`config.mk`:
```
export PLATFORM = ihp-sg13g2
export DESIGN_NAME = audio_pwm_player
export DESIGN_NICKNAME = d
export VERILOG_FILES = /design/src/rtl/audio_pwm_player.sv
export SDC_FILE = /design/constraint.sdc
export NUM_CORES = 1
export LEC_CHECK = 0
export BUFFER_PORTS_ARGS = -buffer_cell sg13g2_buf_1
export CORE_AREA = 22 22 135 138
export CTS_CLUSTER_DIAMETER = 200
export DETAILED_ROUTE_END_ITERATION = 8
export DIE_AREA = 0 0 157 160
export MAX_ROUTING_LAYER = Metal4
export PLACE_DENSITY_LB_ADDON = 0.25
export SYNTH_ARGS = -nofsm -noshare
export SYNTH_HDL_FRONTEND = slang
export SYNTH_SLANG_ARGS = --single-unit
```
`constraint.sdc`:
```
create_clock -name clk -period 2.2 [get_ports clk]
set_input_delay 0.44 -clock clk [delete_from_list [all_inputs] [get_ports clk]]
set_output_delay 0.44 -clock clk [all_outputs]
set_load 0.02 [all_outputs]
```
`src/rtl/audio_pwm_player.sv`:
```
// Mono PWM audio player: a small sample FIFO that is drained at the audio sample rate,
// with each sample converted to an offset-binary duty cycle on a free-running PWM carrier.
module audio_pwm_player #(
    parameter int DEPTH    = 4,
    parameter int TICK_DIV = 3175,
    parameter int PWM_BITS = 10
) (
    input  logic                     clk,
    input  logic                     rst,
    input  logic                     enable,
    input  logic                     sample_valid,
    input  logic [15:0]              sample_data,
    output logic                     sample_ready,
    input  logic                     underrun_clr,
    output logic                     sample_tick,
    output logic [$clog2(DEPTH):0]   fifo_level,
    output logic                     underrun,
    output logic                     AUD_PWM,
    output logic                     AUD_SD
);

    localparam int AW = $clog2(DEPTH);
    localparam int LW = AW + 1;
    localparam int TW = $clog2(TICK_DIV);

    logic [15:0]         mem [DEPTH];
    logic [AW-1:0]       wr_ptr;
    logic [AW-1:0]       rd_ptr;
    logic [TW-1:0]       tick_cnt;
    logic [15:0]         cur_sample;
    logic [PWM_BITS-1:0] pwm_cnt;
    logic [PWM_BITS-1:0] duty;
    logic [PWM_BITS-1:0] duty_q;
    logic                enable_q;
    logic                push;
    logic                pop;
    logic                fifo_empty;
    logic                unused_lsbs;

    assign sample_ready = (fifo_level != LW'(DEPTH));
    assign push         = sample_valid & sample_ready;
    assign fifo_empty   = (fifo_level == '0);
    assign pop          = sample_tick & ~fifo_empty;
    assign AUD_SD       = enable_q;

    // Flipping the sign bit turns two's complement into offset binary; low bits are dropped.
    assign duty        = {~cur_sample[15], cur_sample[14:16-PWM_BITS]};
    assign unused_lsbs = ^cur_sample[15-PWM_BITS:0];

    always_ff @(posedge clk) begin
        if (push) begin
            mem[wr_ptr] <= sample_data;
        end
    end

    // Sample-rate divider; held at zero while disabled so playback restarts a full period later.
    always_ff @(posedge clk or negedge rst) begin
        if (!rst) begin
            tick_cnt    <= '0;
            sample_tick <= 1'b0;
        end else if (!enable) begin
            tick_cnt    <= '0;
            sample_tick <= 1'b0;
        end else if (tick_cnt == TW'(TICK_DIV - 1)) begin
            tick_cnt    <= '0;
            sample_tick <= 1'b1;
        end else begin
            tick_cnt    <= tick_cnt + 1'b1;
            sample_tick <= 1'b0;
        end
    end

    always_ff @(posedge clk or negedge rst) begin
        if (!rst) begin
            wr_ptr     <= '0;
            rd_ptr     <= '0;
            fifo_level <= '0;
            cur_sample <= '0;
            underrun   <= 1'b0;
        end else begin
            if (push) begin
                wr_ptr <= wr_ptr + 1'b1;
            end
            if (pop) begin
                rd_ptr     <= rd_ptr + 1'b1;
                cur_sample <= mem[rd_ptr];
            end
            case ({push, pop})
                2'b10:   fifo_level <= fifo_level + 1'b1;
                2'b01:   fifo_level <= fifo_level - 1'b1;
                default: fifo_level <= fifo_level;
            endcase
            // An empty tick outranks a simultaneous clear so no underrun is ever lost.
            if (sample_tick && fifo_empty) begin
                underrun <= 1'b1;
            end else if (underrun_clr) begin
                underrun <= 1'b0;
            end
        end
    end

    // Duty only changes at the carrier wrap, so no PWM period ever mixes two duty values.
    always_ff @(posedge clk or negedge rst) begin
        if (!rst) begin
            pwm_cnt  <= '0;
            duty_q   <= '0;
            enable_q <= 1'b0;
            AUD_PWM  <= 1'b0;
        end else begin
            pwm_cnt  <= pwm_cnt + 1'b1;
            enable_q <= enable;
            AUD_PWM  <= enable_q & (pwm_cnt < duty_q);
            if (pwm_cnt == '1) begin
                duty_q <= duty;
            end
        end
    end

endmodule

```
==> impl_metrics.xml, run 1 <==
<?xml version="1.0" encoding="UTF-8"?>
<metrics>
  <group name="synthesis">
    <metric name="synthesis.area" unit="sq um">7400</metric>
    <metric name="synth_area_leader_cell" unit="">sg13g2_dfrbpq_1</metric>
    <metric name="dominant_combinational_cell_family_by_area_after_synthesis" unit="">multiplexers</metric>
    <metric name="synth_compound_area_share" unit="%">2.92</metric>
    <metric name="post_synth_and_or_nand_nor_area_fraction" unit="%">7.95</metric>
    <metric name="seq_area_frac_synth" unit="%">61.6</metric>
    <metric name="syn_avg_cell_area" unit="sq um">24.6</metric>
    <metric name="post-synth-top-area-fraction" unit="%">61.6</metric>
    <metric name="number_of_cells_produced_by_synthesis" unit="">301</metric>
    <metric name="yosys_register_bits" unit="">93</metric>
    <metric name="synth-xor-area-share" unit="%">5.30</metric>
    <metric name="yosysWarnings" unit="">1</metric>
    <metric name="ys_types" unit="">28</metric>
    <metric name="synth.top_cells.by_area" unit="">sg13g2_dfrbpq_1 62%, sg13g2_mux2_1 15%, sg13g2_mux4_1 5.2%</metric>
    <metric name="synth_mux_area_share" unit="%">19.9</metric>
  </group>
  <group name="power">
    <metric name="pwr_density_cell" unit="nW/um^2">554</metric>
    <metric name="leakage" unit="nW">336</metric>
    <metric name="design_power_total" unit="mW">4.58</metric>
    <metric name="irDropWorstVdd" unit="mV">5.79</metric>
  </group>
  <group name="floorplan">
    <metric name="dieHeight" unit="um">160</metric>
    <metric name="chipWidth" unit="um">157</metric>
    <metric name="dieArea" unit="sq um">25100</metric>
    <metric name="floorplan.initialDensity" unit="%">57.8</metric>
    <metric name="rows" unit="">30</metric>
    <metric name="core" unit="sq um">12800</metric>
    <metric name="design.portCount" unit="">29</metric>
    <metric name="tapcell.inserted" unit="">0</metric>
  </group>
  <group name="timing">
    <metric name="timing.setup.tns" unit="ns">0</metric>
    <metric name="timing.final.max_slew_violations" unit="">0</metric>
    <metric name="worst_clock_skew" unit="ns">0.00445</metric>
    <metric name="grt_setup_unrepaired" unit="">no</metric>
    <metric name="finalHoldViolCount" unit="">0</metric>
    <metric name="finish_stage_setup_viols" unit="">0</metric>
    <metric name="worst_slew_pin_slew" unit="ns">0.404</metric>
    <metric name="min_period" unit="ns">1.52</metric>
    <metric name="drv_fanout" unit="">1</metric>
    <metric name="min_period_over_period" unit="%">69.0</metric>
    <metric name="maxClockFrequency" unit="GHz">0.659</metric>
    <metric name="max-slew-margin-rel" unit="%">83.9</metric>
  </group>
  <group name="grt">
    <metric name="vias_in_the_first_global_route" unit="">2395</metric>
    <metric name="largest_net_degree_at_the_start_of_global_routing" unit="">17</metric>
    <metric name="grt_overflow" unit="">0</metric>
    <metric name="grt_pass1_wl" unit="mm">14.7</metric>
    <metric name="antenna_violations_before_repair" unit="">0</metric>
    <metric name="grt_usage" unit="%">7.31</metric>
  </group>
  <group name="worst_setup_path">
    <metric name="end_kind" unit="">flip-flop</metric>
    <metric name="worstPathArrival" unit="ns">1.73</metric>
    <metric name="worstPathMaxFanout" unit="">8</metric>
    <metric name="worst_setup_path_endpoint" unit="">duty_q[0]</metric>
    <metric name="critical_path.startpoint" unit="">pwm_cnt[1]</metric>
    <metric name="critical_path_required" unit="ns">2.42</metric>
    <metric name="timing.rr.end" unit="">duty_q[0]</metric>
    <metric name="reg2reg_from" unit="">pwm_cnt[1]</metric>
    <metric name="worstSetupPathType" unit="">reg2reg</metric>
    <metric name="worstSetupStartpointType" unit="">flip-flop</metric>
    <metric name="slack_of_the_worst_reg_to_reg_path" unit="ns">0.68</metric>
    <metric name="rr_worst_depth" unit="">6</metric>
  </group>
  <group name="detailed_routing">
    <metric name="postRouteAntennaNets" unit="">0</metric>
    <metric name="drc" unit="">0</metric>
    <metric name="first_pass_detailed_route_iteration_total" unit="">4</metric>
    <metric name="route.final.wire_length" unit="mm">8.92</metric>
    <metric name="vias_per_cell" unit="">5.80</metric>
    <metric name="wl_per_cell" unit="um">22.9</metric>
    <metric name="num_vias" unit="">2255</metric>
    <metric name="iteration_0_drc_count_of_the_detailed_router" unit="">66</metric>
  </group>
  <group name="placed_design">
    <metric name="place.gp.congestion" unit="">0.581</metric>
    <metric name="io_buffer_count" unit="">22</metric>
    <metric name="placement.cell_area" unit="sq um">7860</metric>
    <metric name="detailedPlacementHpwl" unit="mm">6.81</metric>
  </group>
  <group name="cts">
    <metric name="cts_tree" unit="">built</metric>
    <metric name="worst_skew_pair_later_pin_latency" unit="ns">0.33</metric>
    <metric name="clock_tree.htree_level_count" unit="">4</metric>
    <metric name="cell_chosen_for_the_clock_root" unit="">sg13g2_buf_4</metric>
    <metric name="cts_hold_buf" unit="">0</metric>
    <metric name="cts_max_path_bufs" unit="">2</metric>
    <metric name="numCtsBuffers" unit="">17</metric>
    <metric name="post-cts-setup-buffer-count" unit="">0</metric>
    <metric name="cts_resized" unit="">0</metric>
    <metric name="cts_sinks" unit="">93</metric>
    <metric name="worst_setup_hold_path_clk_slew" unit="ns">0.03</metric>
  </group>
  <group name="cells_and_area">
    <metric name="mostFrequentLayoutCells" unit="">93 x sg13g2_dfrbpq_1, 60 x sg13g2_mux2_1, 40 x sg13g2_tiehi</metric>
    <metric name="final_util" unit="%">64.7</metric>
    <metric name="design.final.nets" unit="">409</metric>
    <metric name="fillers" unit="">580</metric>
    <metric name="fin_area" unit="sq um">8270</metric>
    <metric name="layout-area-overhead-vs-synth" unit="%">11.8</metric>
    <metric name="layout.cells.most_common" unit="">sg13g2_dfrbpq_1</metric>
    <metric name="drive_gt1_share" unit="%">5.14</metric>
    <metric name="ant_diodes" unit="">0</metric>
  </group>
  <group name="run_status">
    <metric name="run_status" unit="">complete, but fails checks</metric>
    <metric name="failed_checks" unit="">max-fanout violations</metric>
  </group>
  <group name="run">
    <metric name="max_cap_violations" unit="">0</metric>
  </group>
  <group name="min_path">
    <metric name="holdCritPathClass" unit="">in2reg</metric>
  </group>
</metrics>
==> through the flow <==
step	cells	setup WS [ns]	hold slack, ns
floorplan	340	0.990	0.260
global route	389	0.563	0.239
detailed placement	369	0.615	0.279
finish	389	0.683	0.265
global placement	369	0.620	0.271
CTS	389	0.668	0.251
==> worst max-delay path, stage by stage (launching register included) <==
cell             delay (ns)
sg13g2_dfrbpq_1        0.24
sg13g2_nand4_1         0.19
sg13g2_nor2_2          0.13
sg13g2_and4_1          0.22
sg13g2_and3_1          0.18
sg13g2_buf_1           0.22
sg13g2_mux2_1          0.21
==> metal layers <==
metal   routed length, um  track usage, %  vias to the layer above
Metal5                  0               -                        -
Metal4                 71               0                        0
Metal3               3730            7.79                       24
Metal2               5120            14.0                      946
Metal1                  -               -                     1285
==> synthesized netlist by cell type <==
cell type         n
sg13g2_a21oi_1    4
sg13g2_a21oi_2    1
sg13g2_a221oi_1   2
sg13g2_a22oi_1    5
sg13g2_and2_1     2
sg13g2_and3_1     1
sg13g2_and4_1     2
sg13g2_buf_1      2
sg13g2_buf_2      7
sg13g2_buf_8      1
sg13g2_dfrbpq_1  93
sg13g2_inv_1     12
sg13g2_mux2_1    60
sg13g2_mux4_1    10
sg13g2_nand2_1   11
sg13g2_nand2b_1   8
sg13g2_nand3_1    6
sg13g2_nand3b_1   2
sg13g2_nand4_1    4
sg13g2_nor2_1    17
sg13g2_nor2_2     1
sg13g2_nor2b_1    6
sg13g2_nor3_1     6
sg13g2_o21ai_1    9
sg13g2_or2_1      1
sg13g2_tiehi      1
sg13g2_xnor2_1   16
sg13g2_xor2_1    11
==> state kept, by name, indices dropped and copies added (netlist names) <==
register / flops
duty_q: 10
underrun: 1
rd_ptr: 2
mem: 40
fifo_level: 3
tick_cnt: 12
AUD_SD: 1
cur_sample: 10
AUD_PWM: 1
wr_ptr: 2
sample_tick: 1
pwm_cnt: 10
==> power by group <==
group          internal [mW]  switching, mW
combinational          0.400          0.221
clock                  0.552          0.388
sequential              2.86          0.165
total                   3.81          0.773
==> area by class of cell <==
class | count | area (sq um) | share of cell area (%)
clock buffers | 17 | 392 | 4.74
clock inverters | 3 | 16.3 | 0.197
inverters | 12 | 65.3 | 0.790
multi-input cells | 185 | 2670 | 32.2
flip-flops and latches | 93 | 4560 | 55.1
tie cells | 40 | 290 | 3.51
repair buffers | 39 | 285 | 3.44
==> worst min-delay path by stage <==
stage | startpoint | to | slack [ns] | cells past startpoint
4_1_cts | enable | AUD_SD | 0.25 | 1
2_1_floorplan | pwm_cnt[4] | pwm_cnt[4] | 0.26 | 1
3_5_place_dp | pwm_cnt[4] | pwm_cnt[4] | 0.28 | 1
3_3_place_gp | pwm_cnt[4] | pwm_cnt[4] | 0.27 | 1
6_report | enable | AUD_SD | 0.26 | 1
5_1_grt | enable | AUD_SD | 0.24 | 1
==> logic make-up after synthesis <==
family / Yosys count
muxes: 70
AOI/OAI and AO/OA: 21
DFF: 93
and+or+nand+nor: 67
other: 1
buffers and inverters: 22
xor gates and xnor gates: 27
Note: power is estimated with default switching activity, not from simulation.
==> run 2: changes to the inputs <==
--- a/config.mk
+++ b/config.mk
@@ -6,10 +6,10 @@
 export NUM_CORES = 1
 export LEC_CHECK = 0
 export BUFFER_PORTS_ARGS = -buffer_cell sg13g2_buf_1
-export CORE_AREA = 22 22 135 138
+export CORE_AREA = 22 22 142 145
 export CTS_CLUSTER_DIAMETER = 200
 export DETAILED_ROUTE_END_ITERATION = 8
-export DIE_AREA = 0 0 157 160
+export DIE_AREA = 0 0 164 167
 export MAX_ROUTING_LAYER = Metal4
 export PLACE_DENSITY_LB_ADDON = 0.25
 export SYNTH_ARGS = -nofsm -noshare
==> constraint.sdc (replaced) <==
create_clock -name clk -period 1.23 [get_ports clk]
set_input_delay 0.246 -clock clk [delete_from_list [all_inputs] [get_ports clk]]
set_output_delay 0.246 -clock clk [all_outputs]
set_load 0.02 [all_outputs]
==> run 2 against run 1 <==
  * Routed wire length is 6.5% higher
  * Largest cell class unchanged
  * Largest power group unchanged
  * Utilization is 5.4 points lower
  * The flow still finishes with violations (max-fanout violations)
  * Global-route usage is 0.34 points lower
==> impl_metrics.xml, run 2 (synthesis gave the netlist of run 1 again) <==
<?xml version="1.0" encoding="UTF-8"?>
<metrics>
  <group name="floorplan">
    <metric name="tapcell.inserted" unit="">0</metric>
    <metric name="chipWidth" unit="um">164</metric>
    <metric name="floorplan.initialDensity" unit="%">51.2</metric>
    <metric name="dieHeight" unit="um">167</metric>
    <metric name="design.portCount" unit="">29</metric>
    <metric name="dieArea" unit="sq um">27400</metric>
    <metric name="rows" unit="">32</metric>
    <metric name="core" unit="sq um">14500</metric>
  </group>
  <group name="power">
    <metric name="switching_share" unit="%">16.9</metric>
    <metric name="irDropWorstVdd" unit="mV">10.4</metric>
    <metric name="pwr_density_cell" unit="nW/um^2">967</metric>
    <metric name="design_power_total" unit="mW">8.29</metric>
    <metric name="sequential_share_of_power" unit="%">65.1</metric>
    <metric name="p_switching" unit="mW">1.40</metric>
    <metric name="pwr-share-clk" unit="%">20.2</metric>
    <metric name="combinationalPowerShare" unit="%">14.7</metric>
    <metric name="internal-power" unit="mW">6.88</metric>
    <metric name="leakage" unit="nW">423</metric>
  </group>
  <group name="run_status">
    <metric name="failed_checks" unit="">max-fanout violations</metric>
    <metric name="run_status" unit="">complete, but fails checks</metric>
  </group>
  <group name="cts">
    <metric name="cts_sinks" unit="">93</metric>
    <metric name="cell_chosen_for_the_clock_root" unit="">sg13g2_buf_4</metric>
    <metric name="cts_tree" unit="">built</metric>
    <metric name="cts_max_path_bufs" unit="">2</metric>
    <metric name="worst_setup_hold_path_clk_slew" unit="ns">0.03</metric>
    <metric name="numCtsBuffers" unit="">17</metric>
    <metric name="worst_skew_pair_later_pin_latency" unit="ns">0.33</metric>
    <metric name="clock_tree.htree_level_count" unit="">4</metric>
  </group>
  <group name="grt">
    <metric name="grt_pass1_wl" unit="mm">15.5</metric>
    <metric name="grt_usage" unit="%">6.97</metric>
    <metric name="largest_net_degree_at_the_start_of_global_routing" unit="">17</metric>
    <metric name="grt_overflow" unit="">0</metric>
    <metric name="antenna_violations_before_repair" unit="">0</metric>
    <metric name="vias_in_the_first_global_route" unit="">2539</metric>
  </group>
  <group name="cells_and_area">
    <metric name="largest-register" unit="">mem</metric>
    <metric name="number_of_standard_cells_in_the_final_layout_excluding_fillers" unit="">415</metric>
    <metric name="fin_area" unit="sq um">8570</metric>
    <metric name="layout_top_registers" unit="">mem (40), tick_cnt (12)</metric>
    <metric name="layout-area-overhead-vs-synth" unit="%">15.9</metric>
    <metric name="multi_input_area" unit="sq um">2670</metric>
    <metric name="mostFrequentLayoutCells" unit="">93 x sg13g2_dfrbpq_1, 60 x sg13g2_mux2_1, 50 x sg13g2_buf_1</metric>
    <metric name="fillers" unit="">713</metric>
    <metric name="drive_gt1_share" unit="%">8.43</metric>
    <metric name="design.final.nets" unit="">435</metric>
    <metric name="ant_diodes" unit="">0</metric>
    <metric name="largest_register_ffs" unit="">40</metric>
    <metric name="layout.cells.most_common" unit="">sg13g2_dfrbpq_1</metric>
    <metric name="ff_latch_area" unit="sq um">4560</metric>
  </group>
  <group name="detailed_routing">
    <metric name="vias_per_cell" unit="">5.64</metric>
    <metric name="postRouteAntennaNets" unit="">0</metric>
    <metric name="metal3_length" unit="mm">3.96</metric>
    <metric name="wl_metal4" unit="um">88</metric>
    <metric name="metal2Wirelength" unit="mm">5.45</metric>
    <metric name="wl_per_cell" unit="um">22.9</metric>
    <metric name="route.final.wire_length" unit="mm">9.50</metric>
    <metric name="iteration_0_drc_count_of_the_detailed_router" unit="">83</metric>
    <metric name="num_vias" unit="">2339</metric>
    <metric name="first_pass_detailed_route_iteration_total" unit="">4</metric>
    <metric name="drc" unit="">0</metric>
  </group>
  <group name="placed_design">
    <metric name="placement.cell_area" unit="sq um">8120</metric>
    <metric name="preCtsSetupSlack" unit="ns">0.0284</metric>
    <metric name="io_buffer_count" unit="">22</metric>
    <metric name="placed_cells" unit="">390</metric>
    <metric name="place.gp.congestion" unit="">0.580</metric>
    <metric name="detailedPlacementHpwl" unit="mm">7.26</metric>
  </group>
  <group name="timing">
    <metric name="finalHoldViolCount" unit="">0</metric>
    <metric name="timing.final.max_slew_violations" unit="">0</metric>
    <metric name="finish_stage_setup_viols" unit="">0</metric>
    <metric name="min_period" unit="ns">1.16</metric>
    <metric name="drv_fanout" unit="">1</metric>
    <metric name="worst_slew_pin_slew" unit="ns">0.273</metric>
    <metric name="maxClockFrequency" unit="GHz">0.866</metric>
    <metric name="min_period_over_period" unit="%">93.9</metric>
    <metric name="max-slew-margin-rel" unit="%">89.1</metric>
    <metric name="worst_clock_skew" unit="ns">0.00362</metric>
    <metric name="timing.setup.tns" unit="ns">0</metric>
    <metric name="setup_ws" unit="ns">0.0749</metric>
    <metric name="grt_setup_unrepaired" unit="">yes</metric>
  </group>
  <group name="worst_setup_path">
    <metric name="worstSetupPathType" unit="">reg2reg</metric>
    <metric name="worstPathMaxFanout" unit="">2</metric>
    <metric name="critical_path_required" unit="ns">1.44</metric>
    <metric name="worstSetupStartpointType" unit="">flip-flop</metric>
    <metric name="worstPathArrival" unit="ns">1.37</metric>
    <metric name="end_kind" unit="">flip-flop</metric>
  </group>
  <group name="run">
    <metric name="max_cap_violations" unit="">0</metric>
  </group>
  <group name="min_path">
    <metric name="holdCritPathClass" unit="">in2reg</metric>
  </group>
</metrics>
==> run 2: per-stage QoR <==
| step | hold slack [ns] | utilization, % |
|---|---|---|
| 2_1_floorplan | 0.260 | - |
| 3_3_place_gp | 0.271 | 56.2 |
| 3_5_place_dp | 0.273 | 56.2 |
| 4_1_cts | 0.0391 | 59.0 |
| 5_1_grt | 0.0394 | 59.3 |
| 6_report | 0.0534 | 59.3 |
==> run 2: final timing paths <==
path,to,slack (ns),cells after the start,from
max,duty_q[9],0.07,6,pwm_cnt[0]
max reg2reg,duty_q[9],0.07,6,pwm_cnt[0]
min reg2reg,pwm_cnt[4],0.28,1,pwm_cnt[4]
max in group asynchronous,AUD_SD,0.70,3,rst
min,AUD_SD,0.05,1,enable
min in group asynchronous,tick_cnt[10],0.21,1,rst
==> run 2: layer usage <==
layer,up-vias,global-route usage (%),part of all wire [%]
Metal5,-,-,0
Metal2,979,12.9,57
Metal4,0,0,0.93
Metal3,24,7.76,42
Metal1,1336,-,-
==> run 2: worst max-delay path, stage by stage (launching register included) <==
cell and delay (ns):
sg13g2_dfrbpq_1 0.19, sg13g2_nand4_1 0.17, sg13g2_nor2_2 0.10, sg13g2_and4_1 0.16, sg13g2_and3_2 0.17, sg13g2_buf_2 0.10, sg13g2_mux2_1 0.16
==> run 2: timing repair <==
item / 4_1_cts / 5_1_grt
resized for setup: 0 / 3
endpoints found under the setup margin: 0 / 18
setup buffers: 0 / 5
hold buffers: 0 / 0
hold endpoints to repair: 0 / 0
==> run 2: power groups by stage <==
stage               logic, mW  registers (mW)  clock network [mW]
floorplan               0.904            5.37                   0
global placement         1.17            5.42                   0
detailed placement       1.21            5.45                   0
CTS                      1.22            5.40                1.73
global route             1.32            5.45                1.83
finish                   1.22            5.39                1.68
==> run 2: final cells by class <==
type / instances / share of cell area, %
sequential: 93 / 53.1
clock inverter: 3 / 0.190
timing repair buffer: 65 / 6.86
multi-input combinational: 185 / 31.1
tie: 40 / 3.39
inverter: 12 / 0.762
clock buffer: 17 / 4.57
==> run 3: changes to the inputs <==
--- a/config.mk
+++ b/config.mk
@@ -6,12 +6,13 @@
 export NUM_CORES = 1
 export LEC_CHECK = 0
 export BUFFER_PORTS_ARGS = -buffer_cell sg13g2_buf_1
-export CORE_AREA = 22 22 142 145
+export CORE_AREA = 22 22 152 155
 export CTS_CLUSTER_DIAMETER = 200
 export DETAILED_ROUTE_END_ITERATION = 8
-export DIE_AREA = 0 0 164 167
+export DIE_AREA = 0 0 174 177
 export MAX_ROUTING_LAYER = Metal4
-export PLACE_DENSITY_LB_ADDON = 0.25
+export PLACE_DENSITY = 0.66
+export SLEW_MARGIN = 20
 export SYNTH_ARGS = -nofsm -noshare
 export SYNTH_HDL_FRONTEND = slang
 export SYNTH_SLANG_ARGS = --single-unit
==> run 3 against run 2 <==
  * The run still ends with max-fanout violations unresolved
  * Total power barely moved
  * Die area rose by 12%
  * Cell count fell by 1.7%
  * Maximum frequency rose by 1.4%
  * Clock-buffer cell count did not move
==> impl_metrics.xml, run 3 (synthesis gave the netlist of run 1 again) <==
<?xml version="1.0" encoding="UTF-8"?>
<metrics>
  <group name="timing">
    <metric name="finalHoldViolCount" unit="">0</metric>
    <metric name="min_period_over_period" unit="%">92.6</metric>
    <metric name="max-slew-margin-rel" unit="%">90.2</metric>
    <metric name="grt_setup_unrepaired" unit="">no</metric>
    <metric name="timing.final.max_slew_violations" unit="">0</metric>
    <metric name="maxClockFrequency" unit="GHz">0.878</metric>
    <metric name="finish_stage_setup_viols" unit="">0</metric>
    <metric name="min_period" unit="ns">1.14</metric>
    <metric name="worst_clock_skew" unit="ns">0.00401</metric>
    <metric name="worst_slew_pin_slew" unit="ns">0.244</metric>
    <metric name="drv_fanout" unit="">1</metric>
    <metric name="timing.setup.tns" unit="ns">0</metric>
  </group>
  <group name="cts">
    <metric name="worst_setup_hold_path_clk_slew" unit="ns">0.03</metric>
    <metric name="worst_skew_pair_later_pin_latency" unit="ns">0.34</metric>
    <metric name="cts_hold_buf" unit="">0</metric>
    <metric name="cts_sinks" unit="">93</metric>
    <metric name="cts_tree" unit="">built</metric>
    <metric name="post-cts-setup-buffer-count" unit="">0</metric>
    <metric name="numCtsBuffers" unit="">17</metric>
    <metric name="cts_resized" unit="">0</metric>
    <metric name="cell_chosen_for_the_clock_root" unit="">sg13g2_buf_4</metric>
    <metric name="cts_max_path_bufs" unit="">2</metric>
    <metric name="clock_tree.htree_level_count" unit="">4</metric>
  </group>
  <group name="grt">
    <metric name="largest_net_degree_at_the_start_of_global_routing" unit="">17</metric>
    <metric name="grt_usage" unit="%">6.36</metric>
    <metric name="antenna_violations_before_repair" unit="">0</metric>
    <metric name="grt_pass1_wl" unit="mm">15.8</metric>
    <metric name="vias_in_the_first_global_route" unit="">2592</metric>
    <metric name="grt_overflow" unit="">0</metric>
  </group>
  <group name="power">
    <metric name="leakage" unit="nW">591</metric>
    <metric name="irDropWorstVdd" unit="mV">7.32</metric>
    <metric name="pwr_density_cell" unit="nW/um^2">973</metric>
  </group>
  <group name="cells_and_area">
    <metric name="layout-area-overhead-vs-synth" unit="%">15.2</metric>
    <metric name="final_util" unit="%">49.7</metric>
    <metric name="layout.cells.most_common" unit="">sg13g2_dfrbpq_1</metric>
    <metric name="drive_gt1_share" unit="%">8.82</metric>
    <metric name="fillers" unit="">933</metric>
    <metric name="multi_input_area" unit="sq um">2670</metric>
    <metric name="largest-register" unit="">mem</metric>
    <metric name="largest_register_ffs" unit="">40</metric>
    <metric name="layout_top_registers" unit="">mem (40), tick_cnt (12)</metric>
    <metric name="design.final.nets" unit="">428</metric>
    <metric name="ant_diodes" unit="">0</metric>
    <metric name="mostFrequentLayoutCells" unit="">93 x sg13g2_dfrbpq_1, 60 x sg13g2_mux2_1, 43 x sg13g2_buf_1</metric>
    <metric name="ff_latch_area" unit="sq um">4560</metric>
  </group>
  <group name="detailed_routing">
    <metric name="route.final.wire_length" unit="mm">9.50</metric>
    <metric name="first_pass_detailed_route_iteration_total" unit="">4</metric>
    <metric name="iteration_0_drc_count_of_the_detailed_router" unit="">92</metric>
    <metric name="num_vias" unit="">2361</metric>
    <metric name="wl_per_cell" unit="um">23.3</metric>
    <metric name="drc" unit="">0</metric>
    <metric name="vias_per_cell" unit="">5.79</metric>
    <metric name="postRouteAntennaNets" unit="">0</metric>
  </group>
  <group name="worst_setup_path">
    <metric name="end_kind" unit="">flip-flop</metric>
    <metric name="worstPathMaxFanout" unit="">8</metric>
    <metric name="worstPathArrival" unit="ns">1.36</metric>
    <metric name="worstSetupPathType" unit="">reg2reg</metric>
    <metric name="slack_of_the_worst_reg_to_reg_path" unit="ns">0.09</metric>
    <metric name="worstSetupStartpointType" unit="">flip-flop</metric>
    <metric name="critical_path_required" unit="ns">1.45</metric>
  </group>
  <group name="floorplan">
    <metric name="core" unit="sq um">17100</metric>
    <metric name="tapcell.inserted" unit="">0</metric>
    <metric name="rows" unit="">35</metric>
    <metric name="design.portCount" unit="">29</metric>
    <metric name="dieHeight" unit="um">177</metric>
    <metric name="dieArea" unit="sq um">30800</metric>
    <metric name="chipWidth" unit="um">174</metric>
    <metric name="floorplan.initialDensity" unit="%">43.1</metric>
  </group>
  <group name="run_status">
    <metric name="run_status" unit="">complete, but fails checks</metric>
    <metric name="failed_checks" unit="">max-fanout violations</metric>
  </group>
  <group name="min_path">
    <metric name="holdCritPathClass" unit="">in2reg</metric>
  </group>
  <group name="placed_design">
    <metric name="detailedPlacementHpwl" unit="mm">7.15</metric>
    <metric name="place.gp.congestion" unit="">0.584</metric>
    <metric name="io_buffer_count" unit="">22</metric>
  </group>
  <group name="run">
    <metric name="max_cap_violations" unit="">0</metric>
  </group>
</metrics>
run 3: changes by cell type in the layout (fill, tap and decap cells not counted), sizes merged:
cell  before  now
buf       82   75
run 3: final cells by class:
cell class	instances	share of cell area [%]
clock inverters	3	0.192
clock buffers	17	4.60
inverters	12	0.767
flip-flops and latches	93	53.5
multi-input cells	185	31.3
tie cells	40	3.41
repair buffers	58	6.20
run 3: where the power goes:
part | switching, mW | internal [mW] | total, mW
Sequential | 0.291 | 5.11 | 5.40
Clock | 0.701 | 0.988 | 1.69
Combinational | 0.430 | 0.762 | 1.19
Total | 1.42 | 6.86 | 8.28
run 3: worst max-delay path, cell delays in order, from the launching register on:
cell	delay, ns
sg13g2_dfrbpq_1	0.19
sg13g2_nand4_1	0.17
sg13g2_nor2_2	0.08
sg13g2_and4_1	0.18
sg13g2_and3_2	0.16
sg13g2_buf_8	0.09
sg13g2_mux2_1	0.15
run 3: metrics by stage:
stage                     cell area [sq um]  total power, mW  setup slack, ns  cells  hold WS [ns]
after floorplan                        7680             6.27           0.0202    340         0.260
after global placement                 8100             6.59           0.0743    388         0.271
after detailed placement               8100             6.64           0.0574    388         0.276
after CTS                              8510             8.34           0.0400    408        0.0450
after global routing                   8520             8.60         0.000988    408        0.0424
final                                  8520             8.28           0.0912    408        0.0577
run 3: final timing paths:
check / startpoint / to / cells after the start
worst max register to register: pwm_cnt[0] / duty_q[7] / 6
min in group asynchronous: rst / AUD_SD / 1
worst min register to register: pwm_cnt[4] / pwm_cnt[4] / 1
max in group asynchronous: rst / cur_sample[11] / 3
worst min-delay path: enable / AUD_SD / 1
worst max-delay path: pwm_cnt[0] / duty_q[7] / 6
run 3: routing by layer:
| layer | part of all wire [%] | global-route usage (%) | wire length, um | up-vias |
|---|---|---|---|---|
| Metal1 | - | - | - | 1313 |
| Metal2 | 57 | 12.0 | 5450 | 1040 |
| Metal3 | 42 | 6.89 | 4030 | 8 |
| Metal4 | 0.16 | 0 | 15 | 0 |
| Metal5 | 0 | - | 0 | - |
